--- src/rtl/hazard_scoreboard_unit.sv ---
// hazard_scoreboard_unit
// Hazard control for the 5-stage RISC-V pipeline with an iterative
// multi-cycle execute unit (mul/div).
// Ports:
//   clk, reset               clock, asynchronous active-high reset
//   rs1_d, rs2_d             sources of the instruction in D
//   rs1_e, rs2_e, rd_e       sources/destination of the instruction in E
//   rd_m, rd_w               destinations in M and W
//   reg_write_m/_w           M/W instruction writes the register file
//   result_src_e_lsb         E instruction is a load
//   pc_src_e                 taken branch/jump resolved in E
//   mc_start_e               multi-cycle op present in E (held while in E)
//   stall_f/_d/_e            hold PC, IF/ID, ID/EX
//   flush_d/_e               clear IF/ID, ID/EX
//   bubble_m                 clear EX/MEM
//   forward_a_e/_b_e         00 regfile, 01 W result, 10 M result
//   mc_busy, mc_done         FSM in BUSY / final EX cycle of the op
//   stall_cnt                saturating count of stall_f cycles
module hazard_scoreboard_unit #(
  parameter int unsigned REG_ADDR_W = 5,
  parameter int unsigned MC_LATENCY = 4,
  parameter int unsigned CNT_W      = 16
) (
  input  logic                  clk,
  input  logic                  reset,
  input  logic [REG_ADDR_W-1:0] rs1_d,
  input  logic [REG_ADDR_W-1:0] rs2_d,
  input  logic [REG_ADDR_W-1:0] rs1_e,
  input  logic [REG_ADDR_W-1:0] rs2_e,
  input  logic [REG_ADDR_W-1:0] rd_e,
  input  logic [REG_ADDR_W-1:0] rd_m,
  input  logic [REG_ADDR_W-1:0] rd_w,
  input  logic                  reg_write_m,
  input  logic                  reg_write_w,
  input  logic                  result_src_e_lsb,
  input  logic                  pc_src_e,
  input  logic                  mc_start_e,
  output logic                  stall_f,
  output logic                  stall_d,
  output logic                  stall_e,
  output logic                  flush_d,
  output logic                  flush_e,
  output logic                  bubble_m,
  output logic [1:0]            forward_a_e,
  output logic [1:0]            forward_b_e,
  output logic                  mc_busy,
  output logic                  mc_done,
  output logic [CNT_W-1:0]      stall_cnt
);

  localparam int unsigned CW = (MC_LATENCY > 1) ? $clog2(MC_LATENCY) : 1;

  typedef enum logic [1:0] {
    IDLE = 2'd0,
    BUSY = 2'd1,
    DONE = 2'd2
  } state_t;

  state_t        state;
  logic [CW-1:0] cnt;
  logic          mc_hold;
  logic          lw;

  // cnt counts remaining BUSY cycles after the current one; loading
  // MC_LATENCY-3 yields MC_LATENCY-2 BUSY cycles.
  always_ff @(posedge clk or posedge reset) begin
    if (reset) begin
      state <= IDLE;
      cnt   <= '0;
    end else begin
      case (state)
        IDLE: begin
          if (mc_start_e) begin
            cnt   <= CW'(MC_LATENCY - 3);
            state <= BUSY;
          end
        end
        BUSY: begin
          if (cnt == '0) state <= DONE;
          else           cnt   <= cnt - CW'(1);
        end
        DONE:    state <= IDLE;  // same op still in E; start is ignored
        default: state <= IDLE;
      endcase
    end
  end

  always_ff @(posedge clk or posedge reset) begin
    if (reset)                          stall_cnt <= '0;
    else if (stall_f && stall_cnt != '1) stall_cnt <= stall_cnt + CNT_W'(1);
  end

  assign mc_hold = ((state == IDLE) && mc_start_e) || (state == BUSY);
  assign lw      = result_src_e_lsb && (rd_e != '0) &&
                   ((rd_e == rs1_d) || (rd_e == rs2_d));

  always_comb begin
    stall_f     = 1'b0;
    stall_d     = 1'b0;
    stall_e     = 1'b0;
    flush_d     = 1'b0;
    flush_e     = 1'b0;
    bubble_m    = 1'b0;
    forward_a_e = 2'b00;
    forward_b_e = 2'b00;
    if (!reset) begin
      if (reg_write_m && rd_m != '0 && rd_m == rs1_e)      forward_a_e = 2'b10;
      else if (reg_write_w && rd_w != '0 && rd_w == rs1_e) forward_a_e = 2'b01;
      if (reg_write_m && rd_m != '0 && rd_m == rs2_e)      forward_b_e = 2'b10;
      else if (reg_write_w && rd_w != '0 && rd_w == rs2_e) forward_b_e = 2'b01;

      if (mc_hold) begin
        stall_f  = 1'b1;
        stall_d  = 1'b1;
        stall_e  = 1'b1;
        bubble_m = 1'b1;
      end else if (pc_src_e) begin
        flush_d = 1'b1;
        flush_e = 1'b1;
      end else if (lw) begin
        stall_f = 1'b1;
        stall_d = 1'b1;
        flush_e = 1'b1;
      end
    end
  end

  assign mc_busy = !reset && (state == BUSY);
  assign mc_done = !reset && (state == DONE);

endmodule

--- config.mk ---
export PLATFORM = ihp-sg13g2
export DESIGN_NAME = hazard_scoreboard_unit
export DESIGN_NICKNAME = d
export VERILOG_FILES = /design/src/rtl/hazard_scoreboard_unit.sv
export SDC_FILE = /design/constraint.sdc
export NUM_CORES = 1
export LEC_CHECK = 0
export BUFFER_PORTS_ARGS = -buffer_cell sg13g2_buf_2
export CORE_AREA = 20 20 96 99
export DETAILED_ROUTE_END_ITERATION = 10
export DIE_AREA = 0 0 116 119
export PLACE_DENSITY = 0.73
export SKIP_LAST_GASP = 1
export SYNTH_ARGS = -nofsm -noshare
export SYNTH_HDL_FRONTEND = slang
export SYNTH_SLANG_ARGS = --single-unit
export TNS_END_PERCENT = 5
--- constraint.sdc ---
create_clock -name clk -period 1.25 [get_ports clk]
set_input_delay 0.1875 -clock clk [delete_from_list [all_inputs] [get_ports clk]]
set_output_delay 0.1875 -clock clk [all_outputs]
set_load 0.1 [all_outputs]
--- ihp-sg13g2_excerpts/config.mk ---
# From ihp-sg13g2/config.mk (excerpt)
# The design's config.mk overrides what is set with ?=.
export DONT_USE_CELLS += \
sg13g2_lgcp_1 \
sg13g2_sighold \
sg13g2_slgcp_1 \
sg13g2_dfrbp_2
export MIN_ROUTING_LAYER    ?= Metal2
export MAX_ROUTING_LAYER    ?= Metal5
--- ihp-sg13g2_excerpts/tech.lef ---
# From ihp-sg13g2/lef/sg13g2_tech.lef (excerpt)
LAYER Metal1
  TYPE ROUTING ;
  DIRECTION HORIZONTAL ;
  PITCH 0.42 ;
  WIDTH 0.16 ;
END Metal1
LAYER Metal2
  TYPE ROUTING ;
  DIRECTION VERTICAL ;
  PITCH 0.48 ;
  WIDTH 0.20 ;
END Metal2
LAYER Metal3
  TYPE ROUTING ;
  DIRECTION HORIZONTAL ;
  PITCH 0.42 ;
  WIDTH 0.20 ;
END Metal3
LAYER Metal4
  TYPE ROUTING ;
  DIRECTION VERTICAL ;
  PITCH 0.48 ;
  WIDTH 0.20 ;
END Metal4
LAYER Metal5
  TYPE ROUTING ;
  DIRECTION HORIZONTAL ;
  PITCH 0.42 ;
  WIDTH 0.20 ;
END Metal5
# From ihp-sg13g2/lef/sg13g2_stdcell.lef (excerpt)
SITE CoreSite
  CLASS CORE ;
  SIZE 0.48 BY 3.78 ;
END CoreSite
--- ihp-sg13g2_excerpts/setRC.tcl ---
# From ihp-sg13g2/setRC.tcl (excerpt)
# kohm/um and pF/um, for estimates until the routed wires are extracted.
set_layer_rc -layer Metal2 -resistance 2.53519E-03 -capacitance 1.69121E-04
set_layer_rc -layer Metal3 -resistance 1.54329E-03 -capacitance 1.82832E-04
set_layer_rc -layer Metal4 -resistance 6.31424E-04 -capacitance 1.66454E-04
set_layer_rc -layer Metal5 -resistance 6.84051E-04 -capacitance 8.57431E-05
set_wire_rc -signal -resistance 2.07259E-03 -capacitance 1.73072E-04
set_wire_rc -clock -resistance 2.48603E-03 -capacitance 1.44812E-04
--- ihp-sg13g2_excerpts/cells.lib ---
/* An excerpt, not the whole library; the values are those that the flow read. Cells: for some kinds
   of gate, the type with the most instances after synthesis (run 1). It also covers part of the
   worst setup path after layout (run 1). Delay tables are given for some arcs of that path.
   Everything else is left out. */
/* ihp-sg13g2/lib/sg13g2_stdcell_typ_1p20V_25C.lib */
library (sg13g2_stdcell_typ_1p20V_25C) {
  delay_model : table_lookup;
  capacitive_load_unit (1,pf);
  leakage_power_unit : "1pW";
  time_unit : "1ns";
  voltage_unit : "1V";
  nom_temperature : 25;
  nom_voltage : 1.2;
  operating_conditions (sg13g2_stdcell_typ_1p20V_25C) {
    process : 1;
    temperature : 25;
    voltage : 1.2;
  }
  lu_table_template (TIMING_DELAY_7x7ds1) {
    variable_1 : input_net_transition;
    variable_2 : total_output_net_capacitance;
  }
  cell (sg13g2_dfrbpq_1) {
    area : 48.9888;
    cell_leakage_power : 510.516;
    pin (Q) {
      direction : "output";
      function : "IQ";
      max_capacitance : 0.3;
    }
    pin (CLK) {
      direction : "input";
      capacitance : 0.00276968;
    }
    pin (D) {
      direction : "input";
      capacitance : 0.00141962;
    }
    pin (RESET_B) {
      direction : "input";
      capacitance : 0.00508666;
    }
    ff (IQ,IQN) {
      clear : "RESET_B'";
      clocked_on : "CLK";
      next_state : "D";
    }
  }
  cell (sg13g2_nand3_1) {
    area : 9.072;
    cell_leakage_power : 87.1848;
    pin (Y) {
      direction : "output";
      function : "!(A*B*C)";
      max_capacitance : 0.3;
    }
    pin (A) {
      direction : "input";
      capacitance : 0.00287977;
    }
    pin (B) {
      direction : "input";
      capacitance : 0.00300949;
    }
    pin (C) {
      direction : "input";
      capacitance : 0.00297917;
    }
  }
  cell (sg13g2_nor2_1) {
    area : 7.2576;
    cell_leakage_power : 82.9235;
    pin (Y) {
      direction : "output";
      function : "!(A+B)";
      max_capacitance : 0.3;
    }
    pin (A) {
      direction : "input";
      capacitance : 0.00304068;
    }
    pin (B) {
      direction : "input";
      capacitance : 0.00291906;
    }
  }
  cell (sg13g2_nor4_2) {
    area : 21.7728;
    pin (Y) {
      direction : "output";
      function : "!(A+B+C+D)";
      max_capacitance : 0.6;
      timing () {
        related_pin : "D";
        timing_sense : negative_unate;
        timing_type : combinational;
        cell_rise (TIMING_DELAY_7x7ds1) {
          index_1 ("0.0186, 0.0966, 0.174, 0.3294, 0.6408, 1.263, 2.5074");
          index_2 ("0.001, 0.0468, 0.078, 0.1296, 0.216, 0.36, 0.6");
          values ( \
            "0.0622659, 0.339914, 0.524625, 0.829638, 1.33947, 2.18925, 3.60652", \
            "0.0865372, 0.365531, 0.550956, 0.856861, 1.36738, 2.21835, 3.6346", \
            "0.10441, 0.392836, 0.578081, 0.88404, 1.39485, 2.24543, 3.66182", \
            "0.129409, 0.45039, 0.636735, 0.941819, 1.453, 2.30386, 3.72115", \
            "0.166101, 0.55329, 0.753328, 1.06395, 1.57442, 2.42375, 3.84058", \
            "0.220015, 0.705173, 0.942359, 1.28658, 1.81679, 2.66525, 4.07752", \
            "0.301002, 0.919793, 1.21571, 1.63282, 2.23821, 3.14494, 4.57077" \
          );
        }
      }
    }
    pin (A) {
      direction : "input";
      capacitance : 0.00575888;
    }
    pin (B) {
      direction : "input";
      capacitance : 0.00571716;
    }
    pin (C) {
      direction : "input";
      capacitance : 0.00567206;
    }
    pin (D) {
      direction : "input";
      capacitance : 0.00553397;
    }
  }
  cell (sg13g2_or4_1) {
    area : 14.5152;
    pin (X) {
      direction : "output";
      function : "(A+B+C+D)";
      max_capacitance : 0.3;
      timing () {
        related_pin : "A";
        timing_sense : positive_unate;
        timing_type : combinational;
        cell_fall (TIMING_DELAY_7x7ds1) {
          index_1 ("0.0186, 0.0966, 0.174, 0.3294, 0.6408, 1.263, 2.5074");
          index_2 ("0.001, 0.0234, 0.039, 0.0648, 0.108, 0.18, 0.3");
          values ( \
            "0.186325, 0.273292, 0.314355, 0.376627, 0.47518, 0.635858, 0.90263", \
            "0.21251, 0.299456, 0.341238, 0.403, 0.501472, 0.662333, 0.928837", \
            "0.231399, 0.318971, 0.360401, 0.422785, 0.520952, 0.681753, 0.948369", \
            "0.259576, 0.349301, 0.391453, 0.454151, 0.552887, 0.713769, 0.980452", \
            "0.297874, 0.392412, 0.436033, 0.500334, 0.599201, 0.760749, 1.0277", \
            "0.342544, 0.448359, 0.494647, 0.560988, 0.661532, 0.823234, 1.09098", \
            "0.390952, 0.517973, 0.570618, 0.642783, 0.748923, 0.912335, 1.18113" \
          );
        }
      }
    }
    pin (A) {
      direction : "input";
      capacitance : 0.00258785;
    }
    pin (B) {
      direction : "input";
      capacitance : 0.00249715;
    }
    pin (C) {
      direction : "input";
      capacitance : 0.00246439;
    }
    pin (D) {
      direction : "input";
      capacitance : 0.00238229;
    }
  }
  cell (sg13g2_xor2_1) {
    area : 14.5152;
    cell_leakage_power : 184.817;
    pin (X) {
      direction : "output";
      function : "(A^B)";
      max_capacitance : 0.3;
    }
    pin (A) {
      direction : "input";
      capacitance : 0.00574527;
    }
    pin (B) {
      direction : "input";
      capacitance : 0.00513561;
    }
  }
}
Use of the excerpt's cells after synthesis (run 1)
Instances and area: xor2_1 (count 24, area 348.4 um^2); dfrbpq_1 (count 20, area 979.8 um^2); nand3_1 (count 13, area 117.9 um^2); nor2_1 (count 9, area 65.3 um^2); or4_1 (count 4, area 58.1 um^2); types not in the excerpt (22) (count 80, area 861.8 um^2); all cells (count 150, area 2431.2 um^2).

Cell delays on the worst setup path of the routed design (run 1)
Extracted parasitics: loads include the wires, and delays are computed at the effective capacitance, not at the whole load.

Path kind: input to output. Input arrival: 0.1875 ns.

Arc by arc: buf_2 (arc A -> X, edge in and out fall -> fall, wire delay to the input 0.0001 ns, slew at the input 0.0001 ns, load 0.0103 pF, arc delay 0.0648 ns); or4_1 (arc A -> X, edge in and out fall -> fall, wire delay to the input 0.0001 ns, slew at the input 0.0276 ns, load 0.0051 pF, arc delay 0.2051 ns); o21ai_1 (arc A2 -> Y, edge in and out fall -> rise, wire delay to the input 0.0000 ns, slew at the input 0.0473 ns, load 0.0126 pF, arc delay 0.1521 ns); nor4_1 (arc A -> Y, edge in and out rise -> fall, wire delay to the input 0.0000 ns, slew at the input 0.1552 ns, load 0.0105 pF, arc delay 0.1142 ns); nor4_2 (arc D -> Y, edge in and out fall -> rise, wire delay to the input 0.0001 ns, slew at the input 0.0756 ns, load 0.0192 pF, arc delay 0.1907 ns); buf_16 (arc A -> X, edge in and out rise -> rise, wire delay to the input 0.0002 ns, slew at the input 0.2149 ns, load 0.1063 pF, arc delay 0.1486 ns).

Data arrival time: 1.0657 ns. Data required time: 1.0625 ns. Path slack: -0.0032 ns.

==> results of run 1 <==
## worst register-to-register path, stage by stage (launching register included)
cell	delay [ns]
dfrbpq_2	0.21
and4_1	0.18
and2_2	0.13
nand3_1	0.13
buf_1	0.11
nor2_1	0.10
nand2_1	0.09
mux2_1	0.14
## placed cells by master, fill, tap and decap left out, drive strengths merged
| cell type | instances |
|---|---|
| nor2b | 3 |
| nor4 | 5 |
| nand4 | 4 |
| o21ai | 6 |
| or3 | 1 |
| nand3 | 13 |
| a22oi | 2 |
| and2 | 8 |
| buf | 106 |
| nand2 | 6 |
| mux2 | 2 |
| xnor2 | 17 |
| a21oi | 4 |
| inv | 5 |
| xor2 | 24 |
| dfrbpq | 20 |
| and4 | 3 |
| and3 | 1 |
| or4 | 4 |
| nor3 | 3 |
| nor2 | 10 |
| nand2b | 5 |
## metal layers
metal   GRT usage  vias up  wire length, um
Metal3     0.0955        8             2600
Metal4          0        0               39
Metal1          -      735                -
Metal2      0.165      528             3490
Metal5          0        -                0
## final cells by class
cell class | instances | area, um^2
fillers | 298 | 2070
multi-input cells | 121 | 1440
repair buffers | 98 | 1100
flip-flops and latches | 20 | 989
clock buffers | 8 | 94.3
inverters | 5 | 39.9
## how the worst max path moves through the flow
stage	slack, ns	start	endpoint	cells after the start
global route	-0.06	rd_w[4]	forward_b_e[0]	7
global placement	-0.03	rd_m[2]	forward_b_e[0]	6
detailed placement	-0.07	rd_e[3]	stall_cnt[10]	9
finish	-0.003	rd_m[2]	forward_b_e[0]	6
floorplan	-0.22	rd_m[2]	forward_a_e[0]	4
CTS	-0.02	rd_w[1]	forward_b_e[0]	7
## registers in the layout, indices dropped and copies added, names as in the netlist
register	cells
stall_cnt	16
cnt	2
state	2
## timing repair
item	CTS	global route
hold buffers	0	0
gates resized for setup	1	6
gates cloned	0	0
setup buffers	3	0
setup endpoints to repair	7	19
pin swaps	4	5
## cells in the mapped netlist
master / n
a21oi_1: 4
a22oi_1: 2
and2_1: 7
and2_2: 1
and3_1: 1
and4_1: 3
buf_1: 2
buf_2: 1
buf_4: 1
dfrbpq_1: 20
inv_1: 5
mux2_1: 2
nand2_1: 6
nand2b_1: 4
nand2b_2: 1
nand3_1: 13
nand4_1: 4
nor2_1: 9
nor2_2: 1
nor2b_1: 3
nor3_1: 3
nor4_1: 5
o21ai_1: 6
or3_1: 1
or4_1: 4
xnor2_1: 17
xor2_1: 24
## stage by stage
step           total power, mW  utilization  cell area, um^2  setup TNS [ns]  setup WS (ns)
2_1_floorplan             1.98            -             2470           -3.23         -0.217
3_3_place_gp              2.38        0.607             3480          -0.125        -0.0262
3_5_place_dp              2.39        0.607             3480          -0.495        -0.0692
4_1_cts                   2.74        0.630             3610         -0.0255        -0.0185
5_1_grt                   2.86        0.638             3660          -0.593        -0.0622
6_report                  2.74        0.638             3660        -0.00316       -0.00316
## power groups by stage
| stage | clock network (mW) | logic, mW | registers (mW) |
|---|---|---|---|
| 4_1_cts | 0.321 | 1.27 | 1.14 |
| 2_1_floorplan | 0 | 0.539 | 1.44 |
| 5_1_grt | 0.346 | 1.36 | 1.16 |
| 6_report | 0.309 | 1.29 | 1.14 |
| 3_5_place_dp | 0 | 1.24 | 1.15 |
| 3_3_place_gp | 0 | 1.23 | 1.15 |
## kinds of logic (layout without fill, tap and decap cells)
family	after synthesis	count (layout)	share of synthesized area
AND/OR/NAND/NOR	66	66	0.264
XOR/XNOR	41	41	0.245
flip-flops	20	20	0.403
AO/OA/AOI/OAI	12	12	0.0462
buffers and inverters	9	111	0.0269
multiplexers	2	2	0.0149
==> results.json, run 1 <==
{
  "hp-class": "flip-flop to flip-flop",
  "drt_iter0_drc": 48,
  "worstHoldStart": "cnt[1]",
  "r2r_end": "stall_cnt[14]",
  "max_stage_delay_ns": 0.21,
  "drt-wirelength-per-cell_um": 24.3,
  "critPathKind": "input port to output pin",
  "cts.clk_slew.worst_paths_ns": 0.04,
  "start_util": 0.424,
  "worstMarginPinSlew_ns": 0.235,
  "p_leak_nw": 158,
  "row_count": 20,
  "p_int_mw": 1.71,
  "critPathBufInv": 2,
  "p_per_area_nw_per_um2": 748,
  "drc": 0,
  "arrival_ns": 1.07,
  "layout_setup_ws_ns": -0.00316,
  "grt_max_degree": 9,
  "p_sw_frac": 0.375,
  "power.switching_mw": 1.03,
  "cp_top_family": "simple AND/OR/NAND/NOR gates",
  "coreArea_um2": 5730,
  "htreeDepth": 2,
  "fin_skew_ns": 0.00212,
  "syn2layout_area_growth_pct": 50.5,
  "r2r_slack_ns": 0.05,
  "reg2regPathDepth": 7,
  "power_frac_comb": 0.471,
  "track_usage": 0.0627,
  "final_max_slew_viol_count": 0,
  "cp_max_fo": 2,
  "firstDrtPassIters": 4,
  "die_x_um": 116,
  "yosysWarnings": 1,
  "r2r-start": "stall_cnt[2]",
  "pin_count": 70,
  "die_h_um": 119,
  "seq_power_share": 0.416,
  "rsz0062_at_grt": "true",
  "crit_slowest_cell": "or4_1",
  "die_area_um2": 13800,
  "grt_pass1_wl_mm": 9.27,
  "status": "finished with violations",
  "syn_nets": 192,
  "setup_viol": 1,
  "n_antenna_cell": 0,
  "slew-limit-headroom": 0.906,
  "crit_path_cell_trace": "buf_2 -> or4_1 -> o21ai_1 -> nor4_1 -> nor4_2 -> buf_16",
  "grt_pass1_vias": 1359,
  "hold-path-endpoint": "cnt[1]",
  "routed_wl_mm": 6.13,
  "whs_ns": 0.275,
  "clk_root_buffer_cell": "buf_4",
  "clock-sinks": 20,
  "violations": "setup timing",
  "min_path_cells": 1,
  "syn_area_um2": 2430,
  "synth.distinct_cells": 27,
  "yosysTopAreaCell": "dfrbpq_1",
  "dpl.cell_count": 241,
  "vias_per_cell": 5.04,
  "drv_fanout": 0,
  "gp_congestion": 0.600,
  "drive_gt1_frac": 0.373,
  "min_period_ns": 1.25,
  "finalCritPeriodShare": 1.00,
  "finalHoldViolations": 0,
  "yosys.area.top_type_share": 0.403,
  "synth_area_leaders": "dfrbpq_1, xor2_1, xnor2_1, nand3_1, nor2_1",
  "vias": 1271,
  "cts_buffers": 5,
  "critPathRequiredTime_ns": 1.06,
  "yosysSeqAreaShare": 0.403,
  "cp-start-kind": "input port",
  "postSynthCellCount": 150,
  "port_buffers": 69,
  "fin_nets": 293,
  "grt_overflow": 0,
  "cts_tree": "done",
  "clk_path_buf_depth": 2,
  "worstSkewPairLatency_ns": 0.19,
  "vdd_drop_max_v": 0.00571,
  "endpoint_kind": "output pin",
  "postSynthAreaPerCell_um2": 16.2,
  "dp.final_hpwl_mm": 5.25,
  "ant_nets": 0,
  "cap_violations": 0,
  "nWellTaps": 0,
  "clockPowerShare": 0.113,
  "antenna_found_initial": 0,
  "stdcell_count": 252,
  "max_freq_ghz": 0.798,
  "ys_seq_elements": 20
}
(Power assumes the default switching activity.)
==> run 2, diff against run 1 <==
PLACE_DENSITY = 0.76   (was 0.73)
==> run 2 against run 1 <==
Setup slack worse by 0.031 ns. Global-route usage down 0.31 points. First-iteration DRC count up 52%. Design area down 2.0%. Flip-flop and latch count unchanged. The run still ends with setup timing unresolved. Wire length down 4.3%. Critical path type unchanged. Clock power down 3%.
==> results.json, run 2 (synthesis results as in run 1) <==
{
  "finalPower_mw": 2.68,
  "critPathKind": "input port to output pin",
  "htreeDepth": 2,
  "cts_buffers": 5,
  "critPathRequiredTime_ns": 1.06,
  "coreArea_um2": 5730,
  "die_x_um": 116,
  "vias_per_cell": 5.35,
  "vias": 1342,
  "routed_wl_mm": 5.86,
  "grt_overflow": 0,
  "drive_gt1_frac": 0.355,
  "final_max_slew_viol_count": 0,
  "rsz0062_at_grt": "true",
  "slew-limit-headroom": 0.904,
  "status": "finished with violations",
  "nWellTaps": 0,
  "n_antenna_cell": 0,
  "antenna_found_initial": 0,
  "top_register": "stall_cnt",
  "fin_nets": 293,
  "fin_util": 0.625,
  "pin_count": 70,
  "cts_tree": "done",
  "cp-start-kind": "input port",
  "clk_root_buffer_cell": "buf_4",
  "cp_max_fo": 2,
  "layout_commonest_cell": "buf_2",
  "die_area_um2": 13800,
  "grt_max_degree": 9,
  "max_freq_ghz": 0.779,
  "clk_path_buf_depth": 2,
  "clock-sinks": 20,
  "dp.final_hpwl_mm": 5.11,
  "worstMarginPinSlew_ns": 0.241,
  "dpl.cell_count": 241,
  "p_per_area_nw_per_um2": 747,
  "layout_setup_ws_ns": -0.0342,
  "track_usage": 0.0596,
  "setup_viol": 3,
  "hp-class": "flip-flop to flip-flop",
  "largestRegisters": "stall_cnt x16, cnt x2, state x2",
  "stdcell_count": 251,
  "endpoint_kind": "output pin",
  "firstDrtPassIters": 4,
  "drt-wirelength-per-cell_um": 23.4,
  "vdd_drop_max_v": 0.00326,
  "syn2layout_area_growth_pct": 47.5,
  "gp_congestion": 0.592,
  "arrival_ns": 1.10,
  "nFillCells": 313,
  "drc": 0,
  "row_count": 20,
  "finalHoldViolations": 0,
  "ant_nets": 0,
  "r2r_slack_ns": 0.02,
  "cts.clk_slew.worst_paths_ns": 0.04,
  "port_buffers": 69,
  "grt_pass1_vias": 1343,
  "grt_pass1_wl_mm": 9.03,
  "fin_skew_ns": 0.00715,
  "drt_iter0_drc": 73,
  "largest_reg_flops": 16,
  "finalCritPeriodShare": 1.03,
  "cap_violations": 0,
  "min_period_ns": 1.28,
  "violations": "setup timing",
  "die_h_um": 119,
  "drv_fanout": 0,
  "start_util": 0.424,
  "layout_common_cells": "buf_2, buf_1, xor2_1",
  "worstSkewPairLatency_ns": 0.19,
  "p_leak_nw": 158
}
## run 2: path summary, 6_finish.rpt
check	end	cells after the start	from
worst min-delay path	cnt[1]	1	cnt[1]
max in group asynchronous	stall_cnt[4]	4	reset
min in group asynchronous	state[0]	3	reset
worst max-delay path	forward_a_e[0]	6	rd_m[2]
worst max register to register	stall_cnt[14]	7	stall_cnt[2]
worst min register to register	cnt[1]	1	cnt[1]
## run 2: routing by layer
layer,vias to the layer above,GRT usage,routed length [um]
Metal1,737,-,-
Metal2,585,0.162,3340
Metal3,20,0.0873,2430
Metal4,0,0,89
Metal5,-,0,0
## run 2: repair_timing
action | CTS | global route
gates resized for setup | 2 | 0
endpoints found under the setup margin | 5 | 20
pin swaps | 3 | 2
setup buffers | 0 | 3
gates cloned | 0 | 0
hold buffers | 0 | 0
## run 2: cell type report
class	count	area [um^2]	area share
inverter	5	39.9	0.0111
timing repair buffer	98	1060	0.296
sequential	20	989	0.276
clock buffer	7	87.1	0.0243
multi-input combinational	121	1410	0.393
## run 2: power by group
part | total [mW] | switching, mW | internal (mW)
combinational | 1.23 | 0.801 | 0.428
clock | 0.299 | 0.134 | 0.165
sequential | 1.15 | 0.0780 | 1.07
total | 2.68 | 1.01 | 1.66
## run 2: critical path, cell delays in order
cell,delay [ns]
buf_2,0.06
or4_1,0.20
o21ai_1,0.15
nor4_1,0.11
nor4_2,0.23
buf_16,0.15
## run 2: per-stage QoR
stage	setup slack (ns)	hold slack, ns	TNS (ns)	instance area, um^2
after floorplan	-0.217	0.255	-3.23	2470
after global placement	-0.0355	0.268	-0.159	3470
after detailed placement	-0.0502	0.267	-0.309	3470
after CTS	-0.0284	0.272	-0.0720	3560
after global routing	-0.0726	0.289	-0.841	3590
final	-0.0342	0.272	-0.0425	3590
==> run 3, diff against run 2 <==
--- a/config.mk
+++ b/config.mk
@@ -7,8 +7,10 @@
 export LEC_CHECK = 0
 export BUFFER_PORTS_ARGS = -buffer_cell sg13g2_buf_2
-export CORE_AREA = 20 20 96 99
+export CELL_PAD_IN_SITES_DETAIL_PLACEMENT = 1
+export CELL_PAD_IN_SITES_GLOBAL_PLACEMENT = 1
+export CORE_AREA = 20 20 107 110
 export DETAILED_ROUTE_END_ITERATION = 10
-export DIE_AREA = 0 0 116 119
-export PLACE_DENSITY = 0.76
+export DIE_AREA = 0 0 127 130
+export PLACE_DENSITY_LB_ADDON = 0.1
 export SKIP_LAST_GASP = 1
 export SYNTH_ARGS = -nofsm -noshare
==> constraint.sdc (replaced) <==
create_clock -name clk -period 1.25 [get_ports clk]
set_input_delay 0.125 -clock clk [delete_from_list [all_inputs] [get_ports clk]]
set_output_delay 0.125 -clock clk [all_outputs]
set_load 0.1 [all_outputs]
==> run 3 against run 2 <==
Clock power is 5% higher. The run now ends clean. Register-to-register slack gained 0.03 ns. Global-route usage shrank 0.51 points. Hold slack got worse by 0.024 ns. First-iteration DRC count is 68% lower.
==> results.json, run 3 (synthesis results as in run 1) <==
{
  "vdd_drop_max_v": 0.00405,
  "power_frac_comb": 0.449,
  "drive_gt1_frac": 0.404,
  "power.switching_mw": 1.04,
  "largestRegisters": "stall_cnt x16, cnt x2, state x2",
  "max_freq_ghz": 0.830,
  "clk_path_buf_depth": 2,
  "die_h_um": 130,
  "cap_violations": 0,
  "setup_viol": 0,
  "drt-wirelength-per-cell_um": 27.1,
  "firstDrtPassIters": 4,
  "drt_iter0_drc": 23,
  "cts.clk_slew.worst_paths_ns": 0.04,
  "worstSkewPairLatency_ns": 0.19,
  "critPathKind": "flip-flop to flip-flop",
  "grt_max_degree": 9,
  "grt_pass1_vias": 1488,
  "start_util": 0.324,
  "routed_wl_mm": 6.37,
  "layout_commonest_cell": "buf_2",
  "seq_power_share": 0.433,
  "clock-sinks": 20,
  "fin_nets": 277,
  "ctsHoldBuffers": 0,
  "crit_path_cell_trace": "and4_1 -> and2_2 -> nand3_1 -> buf_2 -> nand2b_2 -> nand4_1 -> xnor2_1",
  "whs_ns": 0.248,
  "p_per_area_nw_per_um2": 779,
  "dp.final_hpwl_mm": 5.40,
  "coreArea_um2": 7510,
  "clockPowerShare": 0.118,
  "drc": 0,
  "status": "completed",
  "drv_fanout": 0,
  "top_register": "stall_cnt",
  "vias": 1307,
  "fin_skew_ns": 0.00231,
  "largest_reg_flops": 16,
  "endpoint_kind": "flip-flop",
  "finalPower_mw": 2.67,
  "pin_count": 70,
  "min_period_ns": 1.20,
  "cts_buffers": 5,
  "syn2layout_area_growth_pct": 40.8,
  "nWellTaps": 0,
  "grt_pass1_wl_mm": 9.94,
  "die_x_um": 127,
  "worstMarginPinSlew_ns": 0.236,
  "hp-class": "input port to flip-flop",
  "row_count": 23,
  "n_antenna_cell": 0,
  "arrival_ns": 1.27,
  "ant_nets": 0,
  "finalHoldViolations": 0,
  "slew-limit-headroom": 0.906,
  "vias_per_cell": 5.56,
  "layout_common_cells": "buf_2, xor2_1, xnor2_1",
  "final_max_slew_viol_count": 0,
  "rsz0062_at_grt": "true",
  "critPathRequiredTime_ns": 1.32,
  "max_stage_delay_ns": 0.21,
  "htreeDepth": 2,
  "antenna_found_initial": 0,
  "cp_max_fo": 5,
  "clk_root_buffer_cell": "buf_4",
  "cts_tree": "done",
  "grt_overflow": 0,
  "port_buffers": 69,
  "finalSetupTns_ns": 0,
  "p_sw_frac": 0.390,
  "die_area_um2": 16500,
  "track_usage": 0.0545,
  "p_leak_nw": 256,
  "cp-start-kind": "flip-flop",
  "gp_congestion": 0.577,
  "p_int_mw": 1.63,
  "finalCritPeriodShare": 0.964,
  "crit_slowest_cell": "dfrbpq_2"
}
[run 3: changes by cell type in the layout (fill, tap and decap cells not counted), sizes merged]
cell  before  now
buf      105   89
[run 3: power groups by stage]
stage               clock [mW]  combinational (mW)  sequential [mW]
finish                   0.314                1.20             1.16
global route             0.343                1.26             1.17
CTS                      0.320                1.20             1.16
detailed placement           0                1.18             1.17
global placement             0                1.17             1.16
floorplan                    0               0.536             1.44
[run 3: worst paths after layout]
path,slack [ns],from,end,cells after the start
max in group asynchronous,0.58,reset,stall_cnt[0],4
setup / recovery,0.05,stall_cnt[0],stall_cnt[3],7
hold / removal,0.25,mc_start_e,cnt[1],4
setup reg to reg,0.05,stall_cnt[0],stall_cnt[3],7
min in group asynchronous,0.37,reset,state[0],3
hold reg to reg,0.28,cnt[1],cnt[1],1
[run 3: repair_timing]
item,in CTS,in global routing
endpoints found under the setup margin,2,15
pin swaps,1,0
setup buffers,2,0
resized for setup,0,4
[run 3: area by class of cell]
class / instances / area [um^2]
Multi-Input combinational cell: 121 / 1420
Clock buffer: 7 / 87.1
Inverter: 5 / 32.7
Fill cell: 540 / 4090
Timing Repair Buffer: 82 / 893
Sequential cell: 20 / 996
[run 3: routing by layer]
layer / routed length [um] / global-route usage / share of wire / vias to the layer above
Metal1: - / - / - / 699
Metal2: 3480 / 0.139 / 0.55 / 604
Metal3: 2880 / 0.0849 / 0.45 / 4
Metal4: 10 / 0 / 0.0016 / 0
Metal5: 0 / 0 / 0 / -
[run 3: worst max-delay path, delay by kind of cell (launching register included)]
kind	cells	cell delay, ns
and+or+nand+nor	5	0.66
DFF	1	0.21
buffers and inverters	1	0.12
xor gates and xnor gates	1	0.09
[run 3: stage by stage]
| step | cells | worst slack [ns] | instance area [um^2] | util |
|---|---|---|---|---|
| 6_report | 235 | 0.0456 | 3420 | 0.456 |
| 5_1_grt | 235 | -0.0321 | 3420 | 0.456 |
| 4_1_cts | 235 | 0.0337 | 3410 | 0.454 |
| 3_5_place_dp | 226 | -0.0325 | 3310 | 0.440 |
| 3_3_place_gp | 226 | -0.00755 | 3310 | 0.440 |
| 2_1_floorplan | 150 | -0.122 | 2470 | - |
